## src/rtl/spcpu_alu_decode_unit_pkg.sv

```systemverilog
// Shared types and constants for the SPCPU ALU / instruction-decode slice.

package pkg_alu;
    localparam int unsigned ALU_W  = 8;
    localparam int unsigned PAIR_W = 2 * ALU_W;
    localparam int unsigned OPER_W = 5;

    typedef enum logic [OPER_W-1:0] {
        alu_add   = 5'd0,
        alu_adc   = 5'd1,
        alu_sub   = 5'd2,
        alu_sbc   = 5'd3,
        alu_cmp   = 5'd4,
        alu_and   = 5'd5,
        alu_orr   = 5'd6,
        alu_xor   = 5'd7,
        alu_inv   = 5'd8,
        alu_invp  = 5'd9,
        alu_neg   = 5'd10,
        alu_negp  = 5'd11,
        alu_lsl   = 5'd12,
        alu_lsr   = 5'd13,
        alu_asr   = 5'd14,
        alu_rol   = 5'd15,
        alu_ror   = 5'd16,
        alu_rolc  = 5'd17,
        alu_rorc  = 5'd18,
        alu_lslp  = 5'd19,
        alu_lsrp  = 5'd20,
        alu_asrp  = 5'd21,
        alu_rolp  = 5'd22,
        alu_rorp  = 5'd23,
        alu_rolcp = 5'd24,
        alu_rorcp = 5'd25
    } alu_oper;

    typedef enum logic [1:0] {
        cat_8_no_ci  = 2'd0,
        cat_8_ci     = 2'd1,
        cat_16_no_ci = 2'd2,
        cat_16_ci    = 2'd3
    } alu_oper_cat;

    // Operand width and carry-in dependence of an operation; illegal codes fall to 8_no_ci.
    function automatic alu_oper_cat get_alu_oper_cat(input logic [OPER_W-1:0] oper);
        alu_oper_cat cat;
        cat = cat_8_no_ci;
        case (oper)
            alu_adc, alu_sbc, alu_rolc, alu_rorc:         cat = cat_8_ci;
            alu_rolcp, alu_rorcp:                         cat = cat_16_ci;
            alu_invp, alu_negp, alu_lslp, alu_lsrp,
            alu_asrp, alu_rolp, alu_rorp:                 cat = cat_16_no_ci;
            default:                                      cat = cat_8_no_ci;
        endcase
        return cat;
    endfunction
endpackage

package pkg_pflags;
    localparam int unsigned PFLAGS_W  = 4;
    localparam int unsigned pf_slot_z = 3;
    localparam int unsigned pf_slot_c = 2;
    localparam int unsigned pf_slot_v = 1;
    localparam int unsigned pf_slot_n = 0;
endpackage

package pkg_instr_dec;
    localparam int unsigned INSTR_W       = 16;
    localparam int unsigned GROUP_ID_W    = 3;
    localparam int unsigned G1_OPCODE_MSB = 14;
    localparam int unsigned G1_OPCODE_W   = 3;
    localparam int unsigned G1_RA_MSB     = 11;
    localparam int unsigned G1_RA_W       = 4;
    localparam int unsigned G1_IMM_MSB    = 7;
    localparam int unsigned G1_IMM_W      = 8;

    localparam logic [GROUP_ID_W-1:0] GROUP_ID_GRP2 = 3'b100;
    localparam logic [GROUP_ID_W-1:0] GROUP_ID_GRP3 = 3'b101;

    typedef enum logic [1:0] {
        grp_1       = 2'd0,
        grp_2       = 2'd1,
        grp_3       = 2'd2,
        grp_unknown = 2'd3
    } instr_group;

    typedef enum logic [G1_OPCODE_W-1:0] {
        g1_addi = 3'd0,
        g1_adci = 3'd1,
        g1_subi = 3'd2,
        g1_sbci = 3'd3,
        g1_cmpi = 3'd4,
        g1_andi = 3'd5,
        g1_orri = 3'd6,
        g1_cpyi = 3'd7
    } g1_opcode;

    // Group classification from the top bits of the high instruction word.
    function automatic instr_group decode_group(input logic [INSTR_W-1:0] instr);
        instr_group grp;
        if (!instr[INSTR_W-1])
            grp = grp_1;
        else if (instr[INSTR_W-1 -: GROUP_ID_W] == GROUP_ID_GRP2)
            grp = grp_2;
        else if (instr[INSTR_W-1 -: GROUP_ID_W] == GROUP_ID_GRP3)
            grp = grp_3;
        else
            grp = grp_unknown;
        return grp;
    endfunction
endpackage

```

## src/rtl/spcpu_alu_decode_unit_core.sv

```systemverilog
// Purely combinational 8/16-bit ALU with processor-flags update.

module spcpu_alu_core
    import pkg_alu::*;
    import pkg_pflags::*;
(
    input  logic [OPER_W-1:0]   i_oper,
    input  logic [ALU_W-1:0]    i_a_hi,
    input  logic [ALU_W-1:0]    i_a_lo,
    input  logic [ALU_W-1:0]    i_b,
    input  logic [PFLAGS_W-1:0] i_flags,
    output logic [ALU_W-1:0]    o_res_hi_c,
    output logic [ALU_W-1:0]    o_res_lo_c,
    output logic [PFLAGS_W-1:0] o_flags_c
);

    logic [PAIR_W-1:0] w_a16;
    logic              w_ci;
    logic              w_vi;
    logic [ALU_W:0]    w_add;
    logic [ALU_W:0]    w_sub;
    logic [ALU_W:0]    w_lsl8;
    logic [ALU_W:0]    w_lsr8;
    logic [ALU_W:0]    w_asr8;
    logic [PAIR_W:0]   w_lsl16;
    logic [PAIR_W:0]   w_lsr16;
    logic [PAIR_W:0]   w_asr16;
    logic [2:0]        w_r8;
    logic [3:0]        w_r16;
    logic [ALU_W-1:0]  w_rol8;
    logic [ALU_W-1:0]  w_ror8;
    logic [PAIR_W-1:0] w_rol16;
    logic [PAIR_W-1:0] w_ror16;
    logic              w_big8;
    logic              w_big16;
    logic              w_cnt0;

    logic [ALU_W-1:0]  w_res8;
    logic [PAIR_W-1:0] w_res16;
    logic              w_pair;
    logic              w_cmp;
    logic              w_legal;
    logic              w_c;
    logic              w_v;

    assign w_a16 = {i_a_hi, i_a_lo};
    assign w_ci  = i_flags[pf_slot_c];
    assign w_vi  = i_flags[pf_slot_v];

    // Adders: adc folds in C, sub adds the implicit +1, sbc uses C as the not-borrow input.
    assign w_add = {1'b0, i_a_lo} + {1'b0, i_b}
                 + (ALU_W+1)'((i_oper == alu_adc) ? w_ci : 1'b0);
    assign w_sub = {1'b0, i_a_lo} + {1'b0, ~i_b}
                 + (ALU_W+1)'((i_oper == alu_sbc) ? w_ci : 1'b1);

    // Shifters carry one spare bit so the last bit shifted out lands in a known position.
    assign w_lsl8  = {1'b0, i_a_lo} << i_b;
    assign w_lsr8  = {i_a_lo, 1'b0} >> i_b;
    assign w_asr8  = (ALU_W+1)'($signed({i_a_lo, 1'b0}) >>> i_b);
    assign w_lsl16 = {1'b0, w_a16} << i_b;
    assign w_lsr16 = {w_a16, 1'b0} >> i_b;
    assign w_asr16 = (PAIR_W+1)'($signed({w_a16, 1'b0}) >>> i_b);
    assign w_cnt0  = (i_b == '0);
    assign w_big8  = (i_b >= 8'(ALU_W));
    assign w_big16 = (i_b >= 8'(PAIR_W));

    // Rotators: count reduced modulo width; a zero count yields A unchanged.
    assign w_r8    = i_b[2:0];
    assign w_r16   = i_b[3:0];
    assign w_rol8  = (i_a_lo << w_r8)  | (i_a_lo >> (4'(ALU_W)  - {1'b0, w_r8}));
    assign w_ror8  = (i_a_lo >> w_r8)  | (i_a_lo << (4'(ALU_W)  - {1'b0, w_r8}));
    assign w_rol16 = (w_a16  << w_r16) | (w_a16  >> (5'(PAIR_W) - {1'b0, w_r16}));
    assign w_ror16 = (w_a16  >> w_r16) | (w_a16  << (5'(PAIR_W) - {1'b0, w_r16}));

    // Operation select: result, width, carry and overflow per operation.
    always_comb begin
        w_res8  = i_a_lo;
        w_res16 = w_a16;
        w_pair  = 1'b0;
        w_cmp   = 1'b0;
        w_legal = 1'b1;
        w_c     = w_ci;
        w_v     = w_vi;
        case (alu_oper'(i_oper))
            alu_add, alu_adc: begin
                w_res8 = w_add[ALU_W-1:0];
                w_c    = w_add[ALU_W];
                w_v    = (i_a_lo[ALU_W-1] == i_b[ALU_W-1]) &&
                         (w_add[ALU_W-1] != i_a_lo[ALU_W-1]);
            end
            alu_sub, alu_sbc, alu_cmp: begin
                w_res8 = w_sub[ALU_W-1:0];
                w_c    = w_sub[ALU_W];
                w_v    = (i_a_lo[ALU_W-1] != i_b[ALU_W-1]) &&
                         (w_sub[ALU_W-1] != i_a_lo[ALU_W-1]);
                w_cmp  = (i_oper == alu_cmp);
            end
            alu_and: w_res8 = i_a_lo & i_b;
            alu_orr: w_res8 = i_a_lo | i_b;
            alu_xor: w_res8 = i_a_lo ^ i_b;
            alu_inv: w_res8 = ~i_a_lo;
            alu_invp: begin
                w_pair  = 1'b1;
                w_res16 = ~w_a16;
            end
            alu_neg: begin
                w_res8 = -i_a_lo;
                w_c    = (i_a_lo == '0);
                w_v    = (i_a_lo == {1'b1, {(ALU_W-1){1'b0}}});
            end
            alu_negp: begin
                w_pair  = 1'b1;
                w_res16 = -w_a16;
                w_c     = (w_a16 == '0);
                w_v     = (w_a16 == {1'b1, {(PAIR_W-1){1'b0}}});
            end
            alu_lsl: begin
                if (w_big8) begin
                    w_res8 = '0;
                    w_c    = 1'b0;
                end else if (!w_cnt0) begin
                    w_res8 = w_lsl8[ALU_W-1:0];
                    w_c    = w_lsl8[ALU_W];
                end
            end
            alu_lsr: begin
                if (w_big8) begin
                    w_res8 = '0;
                    w_c    = 1'b0;
                end else if (!w_cnt0) begin
                    w_res8 = w_lsr8[ALU_W:1];
                    w_c    = w_lsr8[0];
                end
            end
            alu_asr: begin
                if (w_big8) begin
                    w_res8 = {ALU_W{i_a_lo[ALU_W-1]}};
                    w_c    = i_a_lo[ALU_W-1];
                end else if (!w_cnt0) begin
                    w_res8 = w_asr8[ALU_W:1];
                    w_c    = w_asr8[0];
                end
            end
            alu_rol: begin
                w_res8 = w_rol8;
                if (w_r8 != '0) w_c = w_rol8[0];
            end
            alu_ror: begin
                w_res8 = w_ror8;
                if (w_r8 != '0) w_c = w_ror8[ALU_W-1];
            end
            alu_rolc: begin
                w_res8 = {i_a_lo[ALU_W-2:0], w_ci};
                w_c    = i_a_lo[ALU_W-1];
            end
            alu_rorc: begin
                w_res8 = {w_ci, i_a_lo[ALU_W-1:1]};
                w_c    = i_a_lo[0];
            end
            alu_lslp: begin
                w_pair = 1'b1;
                if (w_big16) begin
                    w_res16 = '0;
                    w_c     = 1'b0;
                end else if (!w_cnt0) begin
                    w_res16 = w_lsl16[PAIR_W-1:0];
                    w_c     = w_lsl16[PAIR_W];
                end
            end
            alu_lsrp: begin
                w_pair = 1'b1;
                if (w_big16) begin
                    w_res16 = '0;
                    w_c     = 1'b0;
                end else if (!w_cnt0) begin
                    w_res16 = w_lsr16[PAIR_W:1];
                    w_c     = w_lsr16[0];
                end
            end
            alu_asrp: begin
                w_pair = 1'b1;
                if (w_big16) begin
                    w_res16 = {PAIR_W{w_a16[PAIR_W-1]}};
                    w_c     = w_a16[PAIR_W-1];
                end else if (!w_cnt0) begin
                    w_res16 = w_asr16[PAIR_W:1];
                    w_c     = w_asr16[0];
                end
            end
            alu_rolp: begin
                w_pair  = 1'b1;
                w_res16 = w_rol16;
                if (w_r16 != '0) w_c = w_rol16[0];
            end
            alu_rorp: begin
                w_pair  = 1'b1;
                w_res16 = w_ror16;
                if (w_r16 != '0) w_c = w_ror16[PAIR_W-1];
            end
            alu_rolcp: begin
                w_pair  = 1'b1;
                w_res16 = {w_a16[PAIR_W-2:0], w_ci};
                w_c     = w_a16[PAIR_W-1];
            end
            alu_rorcp: begin
                w_pair  = 1'b1;
                w_res16 = {w_ci, w_a16[PAIR_W-1:1]};
                w_c     = w_a16[0];
            end
            default: w_legal = 1'b0;
        endcase
    end

    // Result routing and flag assembly; illegal codes pass A and the incoming flags through.
    always_comb begin
        o_res_hi_c = i_a_hi;
        o_res_lo_c = w_cmp ? i_a_lo : w_res8;
        o_flags_c  = i_flags;
        if (w_pair) begin
            o_res_hi_c = w_res16[PAIR_W-1:ALU_W];
            o_res_lo_c = w_res16[ALU_W-1:0];
        end
        if (w_legal) begin
            o_flags_c[pf_slot_z] = w_pair ? (w_res16 == '0) : (w_res8 == '0);
            o_flags_c[pf_slot_n] = w_pair ? w_res16[PAIR_W-1] : w_res8[ALU_W-1];
            o_flags_c[pf_slot_c] = w_c;
            o_flags_c[pf_slot_v] = w_v;
        end
    end

endmodule

```

## src/rtl/spcpu_alu_decode_unit.sv

```systemverilog
// Execute front end: instruction group/field decode plus one ALU op per cycle, all outputs registered.

module spcpu_alu_decode_unit
    import pkg_alu::*;
    import pkg_pflags::*;
    import pkg_instr_dec::*;
(
    input  logic                   clk,
    input  logic                   reset,
    input  logic [INSTR_W-1:0]     instr_hi,
    input  logic [OPER_W-1:0]      oper,
    input  logic [ALU_W-1:0]       a_in_hi,
    input  logic [ALU_W-1:0]       a_in_lo,
    input  logic [ALU_W-1:0]       b_in,
    input  logic [PFLAGS_W-1:0]    proc_flags_in,
    output logic [1:0]             group_out,
    output logic [G1_OPCODE_W-1:0] g1_opcode_out,
    output logic [G1_RA_W-1:0]     g1_ra_index_out,
    output logic [G1_IMM_W-1:0]    g1_imm8_out,
    output logic [1:0]             oper_cat_out,
    output logic [ALU_W-1:0]       out_hi,
    output logic [ALU_W-1:0]       out_lo,
    output logic [PFLAGS_W-1:0]    proc_flags_out
);

    logic [ALU_W-1:0]       w_res_hi;
    logic [ALU_W-1:0]       w_res_lo;
    logic [PFLAGS_W-1:0]    w_flags;
    instr_group             w_group;
    alu_oper_cat            w_cat;

    instr_group             r_group;
    g1_opcode               r_g1_opcode;
    logic [G1_RA_W-1:0]     r_g1_ra;
    logic [G1_IMM_W-1:0]    r_g1_imm;
    alu_oper_cat            r_cat;
    logic [ALU_W-1:0]       r_out_hi;
    logic [ALU_W-1:0]       r_out_lo;
    logic [PFLAGS_W-1:0]    r_flags;

    spcpu_alu_core u_core (
        .i_oper     (oper),
        .i_a_hi     (a_in_hi),
        .i_a_lo     (a_in_lo),
        .i_b        (b_in),
        .i_flags    (proc_flags_in),
        .o_res_hi_c (w_res_hi),
        .o_res_lo_c (w_res_lo),
        .o_flags_c  (w_flags)
    );

    assign w_group = decode_group(instr_hi);
    assign w_cat   = get_alu_oper_cat(oper);

    // Output registers; group-1 fields are taken from the raw word whatever the group.
    always_ff @(posedge clk) begin
        if (reset) begin
            r_group     <= grp_unknown;
            r_g1_opcode <= g1_addi;
            r_g1_ra     <= '0;
            r_g1_imm    <= '0;
            r_cat       <= cat_8_no_ci;
            r_out_hi    <= '0;
            r_out_lo    <= '0;
            r_flags     <= '0;
        end else begin
            r_group     <= w_group;
            r_g1_opcode <= g1_opcode'(instr_hi[G1_OPCODE_MSB -: G1_OPCODE_W]);
            r_g1_ra     <= instr_hi[G1_RA_MSB -: G1_RA_W];
            r_g1_imm    <= instr_hi[G1_IMM_MSB -: G1_IMM_W];
            r_cat       <= w_cat;
            r_out_hi    <= w_res_hi;
            r_out_lo    <= w_res_lo;
            r_flags     <= w_flags;
        end
    end

    assign group_out       = r_group;
    assign g1_opcode_out   = r_g1_opcode;
    assign g1_ra_index_out = r_g1_ra;
    assign g1_imm8_out     = r_g1_imm;
    assign oper_cat_out    = r_cat;
    assign out_hi          = r_out_hi;
    assign out_lo          = r_out_lo;
    assign proc_flags_out  = r_flags;

endmodule

```

## config.mk

```make
export PLATFORM = ihp-sg13g2
export DESIGN_NAME = spcpu_alu_decode_unit
export DESIGN_NICKNAME = d
export VERILOG_FILES = /design/src/rtl/spcpu_alu_decode_unit_pkg.sv /design/src/rtl/spcpu_alu_decode_unit_core.sv /design/src/rtl/spcpu_alu_decode_unit.sv
export SDC_FILE = /design/constraint.sdc
export NUM_CORES = 1
export LEC_CHECK = 0
export BUFFER_PORTS_ARGS = -buffer_cell sg13g2_buf_2
export CAP_MARGIN = 5
export CORE_UTILIZATION = 25
export DETAILED_ROUTE_END_ITERATION = 16
export GPL_ROUTABILITY_DRIVEN = 0
export PLACE_DENSITY = 0.48
export REMOVE_ABC_BUFFERS = 1
export SLEW_MARGIN = 20
export SYNTH_ARGS = -nofsm -noshare
export SYNTH_HDL_FRONTEND = slang
export SYNTH_SLANG_ARGS = --single-unit
```

## constraint.sdc

```tcl
create_clock -name clk -period 1.9 [get_ports clk]
set_input_delay 0 -clock clk [delete_from_list [all_inputs] [get_ports clk]]
set_output_delay 0 -clock clk [all_outputs]
set_load 0.01 [all_outputs]
```

==> run metrics, run 1 <==
Worst Path Required ~1.9 ns; Ports 90; total grt overflow 0; number of global-route vias before repair 12510; Cells after DPL 1902; Worst Hold Path Cells 3; placed cell areas 0.02039 sq mm; power consumption 3.556 mW; CTS tree done; WL Metal4 about 5700 microns; WL per Instance 34.71 microns; Starting Density 25.27%; Synth Warn # 1; Post-Syn Instances between 1000 and 1500; worst slew pin tran 0.6062 ns; period utilization roughly 99%; CP max FO 7; Leak about 2500 nW; Core Area slightly above 0.06 sq mm; Die ar. 0.07995 sq mm; drt drc 0; Netlist cell types 37; WP buf/inv 6; Critical Path, Cell by Cell buf_2, buf_8, buf_1, buf_1, nor2b_1, nand3_1, a22oi_1, a221oi_1, nand4_1, buf_2, or3_1, nor4_2, buf_2, nand4_1, nand3_1; Post-Syn Area 0.01535 sq mm; WP data arrival 1.93 ns; Crit. Startpoint oper[1]; slowest cell on the critical path a221oi_1; WP depth 15; PD cells 165.7 mW/mm^2; tap cells 0; slowest cell delay on critical path 0.22 ns; FMAX 0.5298 GHz; register bit total from synthesis 39; post-place setup slack -0.4306 ns; initial antenna violation count 0; number of I/O port buffers a little under 90; largest net degree at the start of global routing 9; first-pass GRT wire length 96390 microns; status complete, no violations; DRT Pass-1 Iters 5; Num CTS Buffers 9; fin nets approximately 2000; hold slack roughly 0.019 ns; max-fanout violation count 0; Seq/Total Area, Yosys ~12%; setup violators final 0; worst setup path endpoint proc_flags_out[3]; Mean Syn Cell Area 11.57 sq um; delay-heaviest family, CP simple AND/OR/NAND/NOR gates; clock sink count 39; num rows 65; via/cell ratio 6.636; largest family of logic cells by synthesized area simple AND/OR/NAND/NOR gates; ant diodes 0; final cell count without fillers 1961; final setup margin between 0.01 and 0.015 ns; CTS clk-pin slew, worst paths ~0.030 ns; Max H-tree Level 3; post-synthesis compound-gate area fraction 21.69%; Post-DP HPWL around 59000 microns; post-synthesis xor/xnor area fraction 2.649%; Root Buffer buf_8; Metal2 WL 29420 microns; proportion of netlist area held by the largest area contributor 12.45%; final WL 68070 microns; crit end category flip-flop; die span in x 282.8 microns; via count around 13000; area growth from synthesis to layout 39.86%; WL Metal3 32660 microns; initial DRC count 1074; post-synth top area cell dfrbpq_1; post-route ant nets 0; Post-Layout Inst Area ~0.021 sq mm; Final Max Tran Viols 0; worst min path class primary input to flip-flop; die height 282.8 microns; CP startpoint kind primary input; CP Class primary input to flip-flop; CP dominant cell by count buf_2; Synth area leaders dfrbpq_1 12%, mux2_1 9.0%, o21ai_1 7.6%; Hold Violations, Final 0; Clock Path Buffers 2; setup_tns 0 ns; fin util 35.34%; Max-Slew Margin vs Limit 75.83%; Total GRT Usage 10.76%; maxcap violations 0; fraction of layout cells with a size suffix above 1 16.17%; RSZ-0062 raised after global routing yes; peak supply drop 5.970 mV; Simple-Gate Fraction of Synth Area 36.67%; post-synthesis mux area share 15.94%; min Tclk post-route 1.887 ns
==> flip-flops by register name, summed over array words and instances, names as in the netlist <==
name             cells
g1_imm8_out          8
proc_flags_out       4
out_hi               8
group_out            2
out_lo               8
g1_opcode_out        3
oper_cat_out         2
g1_ra_index_out      4
==> how the worst min path moves through the flow <==
| stage | startpoint | endpoint | slack, ns |
|---|---|---|---|
| 2_1_floorplan | reset | out_lo[2] | 0.05 |
| 3_3_place_gp | instr_hi[6] | g1_imm8_out[6] | 0.15 |
| 3_5_place_dp | instr_hi[7] | g1_imm8_out[7] | 0.16 |
| 4_1_cts | instr_hi[13] | g1_opcode_out[1] | 0.005 |
| 5_1_grt | proc_flags_in[0] | proc_flags_out[0] | 0.01 |
| 6_report | instr_hi[15] | group_out[1] | 0.02 |
==> metal layers <==
layer / global-route usage, % / share of wire [%]
Metal5: 0.1158 / 0.38
Metal4: 0.8340 / 8.4
Metal3: 18.46 / 48
Metal2: 24.22 / 43
==> layout make-up <==
cell class	count	area, sq um
Fill cell	4200	39270
Clock buffer	9	212.3
Inverter	43	235.9
Tie cell	39	283.0
Timing Repair Buffer	748	6833
Sequential cell	39	1911
Multi-Input combinational cell	1082	11980
Clock inverter	1	5.443
==> timing repair <==
| action | in CTS | in global routing |
|---|---|---|
| pin swaps | 2 | 29 |
| hold endpoints to repair | 14 | 1 |
| gates resized for setup | 4 | 52 |
| setup buffers | 3 | 31 |
| endpoints found under the setup margin | 3 | 6 |
| hold buffers | 14 | 1 |
==> synth_stat cells <==
master,count
buf_4,12
buf_2,44
dfrbpq_1,39
nand3b_1,10
tiehi,1
a21oi_2,2
a21oi_1,85
or2_1,18
nor4_2,2
a221oi_1,45
nand2b_1,36
mux4_1,28
nand2_1,115
and4_1,11
nor2_1,134
and2_1,34
inv_2,1
nand2_2,5
nor2b_1,41
a21o_1,16
buf_8,3
nand4_1,35
nor3_1,54
nor4_1,29
a22oi_1,47
nor3_2,4
or4_1,5
buf_1,102
inv_1,42
xnor2_1,20
xor2_1,8
or3_1,11
nand3_1,70
and3_1,11
nor2b_2,2
o21ai_1,128
mux2_1,76
==> cells in the final DEF, fill, tap and decap left out, drive strengths merged <==
cell type,count
buf,742
nor2,134
o21ai,128
nand2,120
a21oi,87
mux2,76
nand3,70
nor3,58
a22oi,47
a221oi,45
inv,44
nor2b,43
dfrbpq,39
tiehi,39
nand2b,36
nand4,35
and2,34
nor4,31
mux4,28
xnor2,20
or2,18
a21o,16
dlygate4sd3,15
and4,11
or3,11
and3,11
nand3b,10
xor2,8
or4,5
==> cell families (layout without fill, tap and decap cells) <==
family / count (synthesis) / count (layout)
compound gates: 323 / 323
xor+xnor: 28 / 28
buf+inv: 204 / 801
flops: 39 / 39
mux: 104 / 104
other cells: 1 / 39
simple gates: 627 / 627
==> where the power goes <==
group	total [mW]	internal (mW)	switching, mW
clock network	0.553	0.349	0.202
logic	1.82	0.806	1.01
registers	1.19	1.18	0.00999
(Power assumes the default switching activity.)
==> inputs of run 2 (changes only) <==
ABC_AREA = 1   (was unset)
==> run metrics, run 2 <==
status complete, no violations; Num CTS Buffers 9 (unchanged); crit end category flip-flop; post-synthesis compound-gate area fraction 19.33% (-2.4 points); count leader, synth nand2_1; Final Max Tran Viols 0 (unchanged); largest net degree at the start of global routing 9 (unchanged); WL per Instance 28.32 microns (-18%); total grt overflow 0 (unchanged); Total GRT Usage 10.23% (-0.54 points); first-pass GRT wire length 86030 microns (-11%); Die ar. 0.07449 sq mm (-6.8%); peak supply drop 5.137 mV (-14%); Cells after DPL 2052 (+7.9%); fillers 4033 (-4.0%); via/cell ratio 5.941 (-10%); CP startpoint kind primary input; ant diodes 0 (unchanged); Synth area leaders nand2_1 21%, dfrbpq_1 14%, nor2_1 9.4%; number of I/O port buffers 89 (unchanged); die span in x 272.9 microns (-3.5%); Max H-tree Level 3 (unchanged); Seq/Total Area, Yosys 13.50% (+1.0 points); die height 272.9 microns (-3.5%); Hold Violations, Final 0 (unchanged); maxcap violations 0 (unchanged); Synth Warn # 1 (unchanged); CP Class primary input to flip-flop; post-synth top area cell nand2_1; Most used DFF post-synth dfrbpq_1; WL Metal3 28020 microns (-14%); Post-Syn Instances 1522 (+15%); CP max FO 5 (-2); commonest cells after routing, fill and taps aside 407 x buf_1, 386 x nand2_1, 171 x nor2_1; fin util 34.89% (-0.44 points); number of global-route vias before repair 12010 (-4.0%); CTS tree done; largest family of logic cells by synthesized area simple AND/OR/NAND/NOR gates; Leak 2305 nW (-9.2%); Starting Density 25.42% (+0.15 points); Metal2 WL 26070 microns (-11%); area growth from synthesis to layout 37.29%; Core Area 0.05568 sq mm (-8.3%); Worst Path Required 1.95 ns (about the same); register bit total from synthesis 39 (unchanged); Ports 90 (unchanged); tap cells 0 (unchanged); Worst Hold Path Cells 2 (-1); Netlist cell types 35 (-5.4%); max-fanout violation count 0 (unchanged); DRT Pass-1 Iters 5 (unchanged); Crit. Startpoint a_in_lo[1]; Hold Path End out_lo[4]; Post-Syn Area 0.01415 sq mm (-7.8%); initial antenna violation count 0 (unchanged); post-synthesis xor/xnor area fraction 0.7180% (-1.9 points); via count 12500 (-3.9%); final WL 59590 microns (-12%); worst slew pin tran 0.3865 ns (-0.2196 ns); post-synthesis mux area share 0% (-16 points); period utilization 95.30% (-4.0 points); num rows 62 (-4.6%); WL Metal4 5034 microns (-12%); setup violators final 0 (unchanged); Clock Path Buffers 2 (unchanged); proportion of netlist area held by the largest area contributor 21.23% (+8.8 points); clock sink count 39 (unchanged); Max-Slew Margin vs Limit 84.58% (+8.8 points); min Tclk post-route 1.811 ns (-0.07681 ns); Mean Syn Cell Area 9.299 sq um (-20%); worst min path class primary input to flip-flop; drt drc 0 (unchanged); commonest non-fill, non-tap cell in the layout buf_1; CTS clk-pin slew, worst paths 0.03 ns (about the same); initial DRC count 1105 (+2.9%); Post-DP HPWL 52260 microns (-11%); WP data arrival 1.86 ns (-0.07 ns); fin nets 2156 (+7.1%); PD cells 171.1 mW/mm^2 (+3.3%); Simple-Gate Fraction of Synth Area 53.39% (+17 points); final cell count without fillers 2104 (+7.3%); post-route ant nets 0 (unchanged); Root Buffer buf_8; synth cell count leaders 414 x nand2_1, 184 x nor2_1, 161 x inv_1, 147 x nand3_1, 129 x a21oi_1; HP Start reset; fraction of layout cells with a size suffix above 1 15.49% (-0.67 points); FMAX 0.5523 GHz (+4.2%)
[run 2: cell count changes in the layout (fill, tap and decap cells not counted), moves of 35 or more]
cell      before  now
nand2_1      113  386
inv_1         43  151
nand3_1       70  147
mux2_1        69    0
buf_1        474  407
a21oi_1       83  123
nor2_1       131  171
a221oi_1      45    6
nand2_2        7   45
buf_2        190  155
[run 2: critical path: stages]
cell,delay (ns)
buf_2,0.09
nor2_2,0.11
buf_1,0.12
nand4_1,0.21
buf_1,0.11
buf_1,0.08
nand3_1,0.07
o21ai_1,0.07
or2_1,0.12
nor4_2,0.14
buf_2,0.12
nand3_1,0.14
nor2_2,0.10
nand3_1,0.08
nor2_1,0.07
nand2b_1,0.12
a21oi_2,0.09
[run 2: repair_timing]
action / in CTS / in global routing
resized for setup: 1 / 96
setup buffers: 1 / 28
setup endpoints to repair: 1 / 7
endpoints found under the hold margin: 13 / 0
hold buffers: 13 / 0
pin swaps: 1 / 40
[run 2: stage by stage]
stage / cell area (sq um) / power [mW] / setup TNS [ns] / hold WS, ns / setup WS [ns]
after floorplan: 13580 / 1.859 / -3.351 / 0.05272 / -0.5571
after global placement: 18350 / 2.651 / -0.7812 / 0.1549 / -0.2380
after detailed placement: 18350 / 2.650 / -0.7355 / 0.1562 / -0.2225
after CTS: 18790 / 3.237 / 0 / 0.002797 / 0.02754
after global routing: 19430 / 3.517 / -0.01554 / 0.004887 / -0.01554
final: 19430 / 3.324 / 0 / 0.008577 / 0.08932
[run 2: area by class of cell]
class,count,area (sq um),area share [%]
timing repair buffer,616,5367,27.62
clock inverter,1,5.443,0.02801
multi-input combinational,1226,10640,54.78
sequential,39,1911,9.833
clock buffer,9,212.3,1.093
inverter,174,1009,5.192
tie,39,283.0,1.457
[run 2: kinds of logic after synthesis]
kind of cell              after synthesis
xor gates and xnor gates                7
buffers and inverters                 256
DFF                                    39
and+or+nand+nor                       930
other                                   1
AOI/OAI and AO/OA                     289
[run 2: routing by layer]
layer   global-route usage, %  share of wire, %  up-vias
Metal1                      -                 -     6103
Metal5                 0.1214              0.80        -
Metal3                  17.52                47      666
Metal2                  23.34                44     5700
Metal4                 0.4432               8.4       31
[run 2: how the worst max path moves through the flow]
| stage | endpoint | slack, ns | cells after the start |
|---|---|---|---|
| after floorplan | proc_flags_out[3] | -0.56 | 17 |
| after global placement | proc_flags_out[3] | -0.24 | 17 |
| after detailed placement | proc_flags_out[3] | -0.22 | 17 |
| after CTS | proc_flags_out[3] | 0.03 | 20 |
| after global routing | proc_flags_out[3] | -0.02 | 19 |
| final | proc_flags_out[3] | 0.09 | 17 |
[run 2: power by group]
part	total (mW)	internal, mW	switching, mW
Combinational	1.58	0.610	0.968
Clock	0.558	0.349	0.207
Sequential	1.19	1.18	0.00921
==> inputs of run 3 (changes only) <==
clock period = 2 ns   (was 1.9 ns; I/O delays follow)
==> run metrics, run 3 (synthesis results as in run 2) <==
drt drc 0 (unchanged); die height 272.9 microns (unchanged); number of I/O port buffers 89 (unchanged); largest net degree at the start of global routing 9 (unchanged); num rows 62 (unchanged); via/cell ratio 6.204 (+4.4%); fillers 4079 (+1.1%); Final Max Tran Viols 0 (unchanged); fin util 31.90% (-3.0 points); Core Area 0.05568 sq mm (unchanged); status complete, no violations; WP data arrival 1.94 ns (+0.08 ns); fin nets 1984 (-8.0%); Worst Path Required 2.04 ns (+0.09 ns); WL per Instance 30.28 microns (+6.9%); Total GRT Usage 10.02% (-0.21 points); number of global-route vias before repair 11680 (-2.7%); post-route ant nets 0 (unchanged); Max H-tree Level 3 (unchanged); total grt overflow 0 (unchanged); crit end category flip-flop; CP Class primary input to flip-flop; Ports 90 (unchanged); first-pass GRT wire length 84020 microns (-2.3%); initial antenna violation count 0 (unchanged); Worst Hold Path Cells 3 (+1); tap cells 0 (unchanged); maxcap violations 0 (unchanged); Multi-input gate area 0.01049 sq mm (-1.5%); Max-Slew Margin vs Limit 83.51% (-1.1 points); commonest cells after routing, fill and taps aside 406 x nand2_1, 274 x buf_1, 181 x nor2_1; DRT Pass-1 Iters 5 (unchanged); min Tclk post-route around 1.9 ns; die span in x 272.9 microns (unchanged); FMAX 0.5270 GHz; fraction of layout cells with a size suffix above 1 12.47% (-3.0 points); initial DRC count 1089 (-1.4%); worst min path class primary input to flip-flop; max-fanout violation count 0 (unchanged); Hold Path End g1_opcode_out[2]; Leak 2394 nW (+3.9%); via count 11990 (-4.1%); Starting Density 25.42% (unchanged); Root Buffer buf_8; peak supply drop 3.633 mV (-29%); Sequential Area 0.001911 sq mm (unchanged); RSZ-0062 raised after global routing yes; final cell count without fillers 1932 (-8.2%); worst slew pin tran 0.4135 ns (+0.02700 ns); area growth from synthesis to layout 25.51%; setup violators final 0 (unchanged); HP Start instr_hi[14]; CTS tree done; period utilization 94.88%; Die ar. 0.07449 sq mm (unchanged); Cells after DPL 1898 (-7.5%); ant diodes 0 (unchanged); clock sink count 39 (unchanged); Clock Path Buffers 2 (unchanged); Num CTS Buffers 9 (unchanged); Hold Violations, Final 0 (unchanged); final WL 58510 microns (-1.8%); CP max FO 8 (+3); power consumption 3.031 mW (-8.8%); CP startpoint kind primary input; CTS clk-pin slew, worst paths 0.03 ns (about the same); hold slack 0.008719 ns (+0.0001421 ns); Post-DP HPWL 51150 microns (-2.1%); PD cells 170.6 mW/mm^2 (-0.26%); commonest non-fill, non-tap cell in the layout nand2_1
## run 3: repair_timing
item,in CTS,in global routing
setup endpoints to repair,0,3
hold buffers,14,0
endpoints found under the hold margin,14,0
resized for setup,0,27
setup buffers,0,10
## run 3: how the worst max path moves through the flow
stage	from	end	cells after the start
5_1_grt	b_in[0]	proc_flags_out[3]	21
6_report	b_in[0]	proc_flags_out[3]	21
2_1_floorplan	b_in[1]	proc_flags_out[3]	17
3_3_place_gp	b_in[0]	proc_flags_out[3]	22
3_5_place_dp	b_in[0]	proc_flags_out[3]	22
4_1_cts	b_in[0]	proc_flags_out[3]	22
## run 3: per-layer routing
| metal | share of wire [%] | routed length, microns | global-route usage (%) |
|---|---|---|---|
| Metal5 | 0.41 | 239 | 0.07469 |
| Metal4 | 7.6 | 4462 | 0.4029 |
| Metal3 | 48 | 28110 | 17.25 |
| Metal2 | 44 | 25700 | 22.84 |
## run 3: area by class of cell
type	count	share of cell area (%)
flip-flops and latches	39	10.76
multi-input cells	1226	59.03
clock inverters	1	0.03064
inverters	174	5.608
repair buffers	444	21.79
clock buffers	9	1.195
tie cells	39	1.593
## run 3: per-stage QoR
step                      setup TNS [ns]  instance area, sq um  setup slack [ns]
after floorplan                   -1.725                 13580           -0.4571
after global placement           -0.1424                 17130           -0.1424
after detailed placement         -0.1441                 17130           -0.1438
after CTS                              0                 17570           0.02719
after global routing            -0.04198                 17760          -0.04198
final                                  0                 17760            0.1024
## run 3: power by group
part,total (mW),switching [mW],internal [mW]
clock,0.527,0.193,0.331
combinational,1.37,0.887,0.487
sequential,1.13,0.00927,1.12
## run 3: critical path, stage by stage
cell     delay, ns
buf_2         0.11
buf_4         0.14
buf_1         0.09
buf_1         0.09
o21ai_1       0.09
inv_1         0.08
nand2_1       0.10
nand3_1       0.11
nand3_1       0.11
buf_4         0.11
nand2_1       0.06
nand2_1       0.06
a21oi_1       0.08
nand2_1       0.12
nor2_2        0.10
nand3_1       0.10
nor2_1        0.07
nand3_1       0.11
nor3_2        0.10
nor2_2        0.05
a21oi_2       0.06
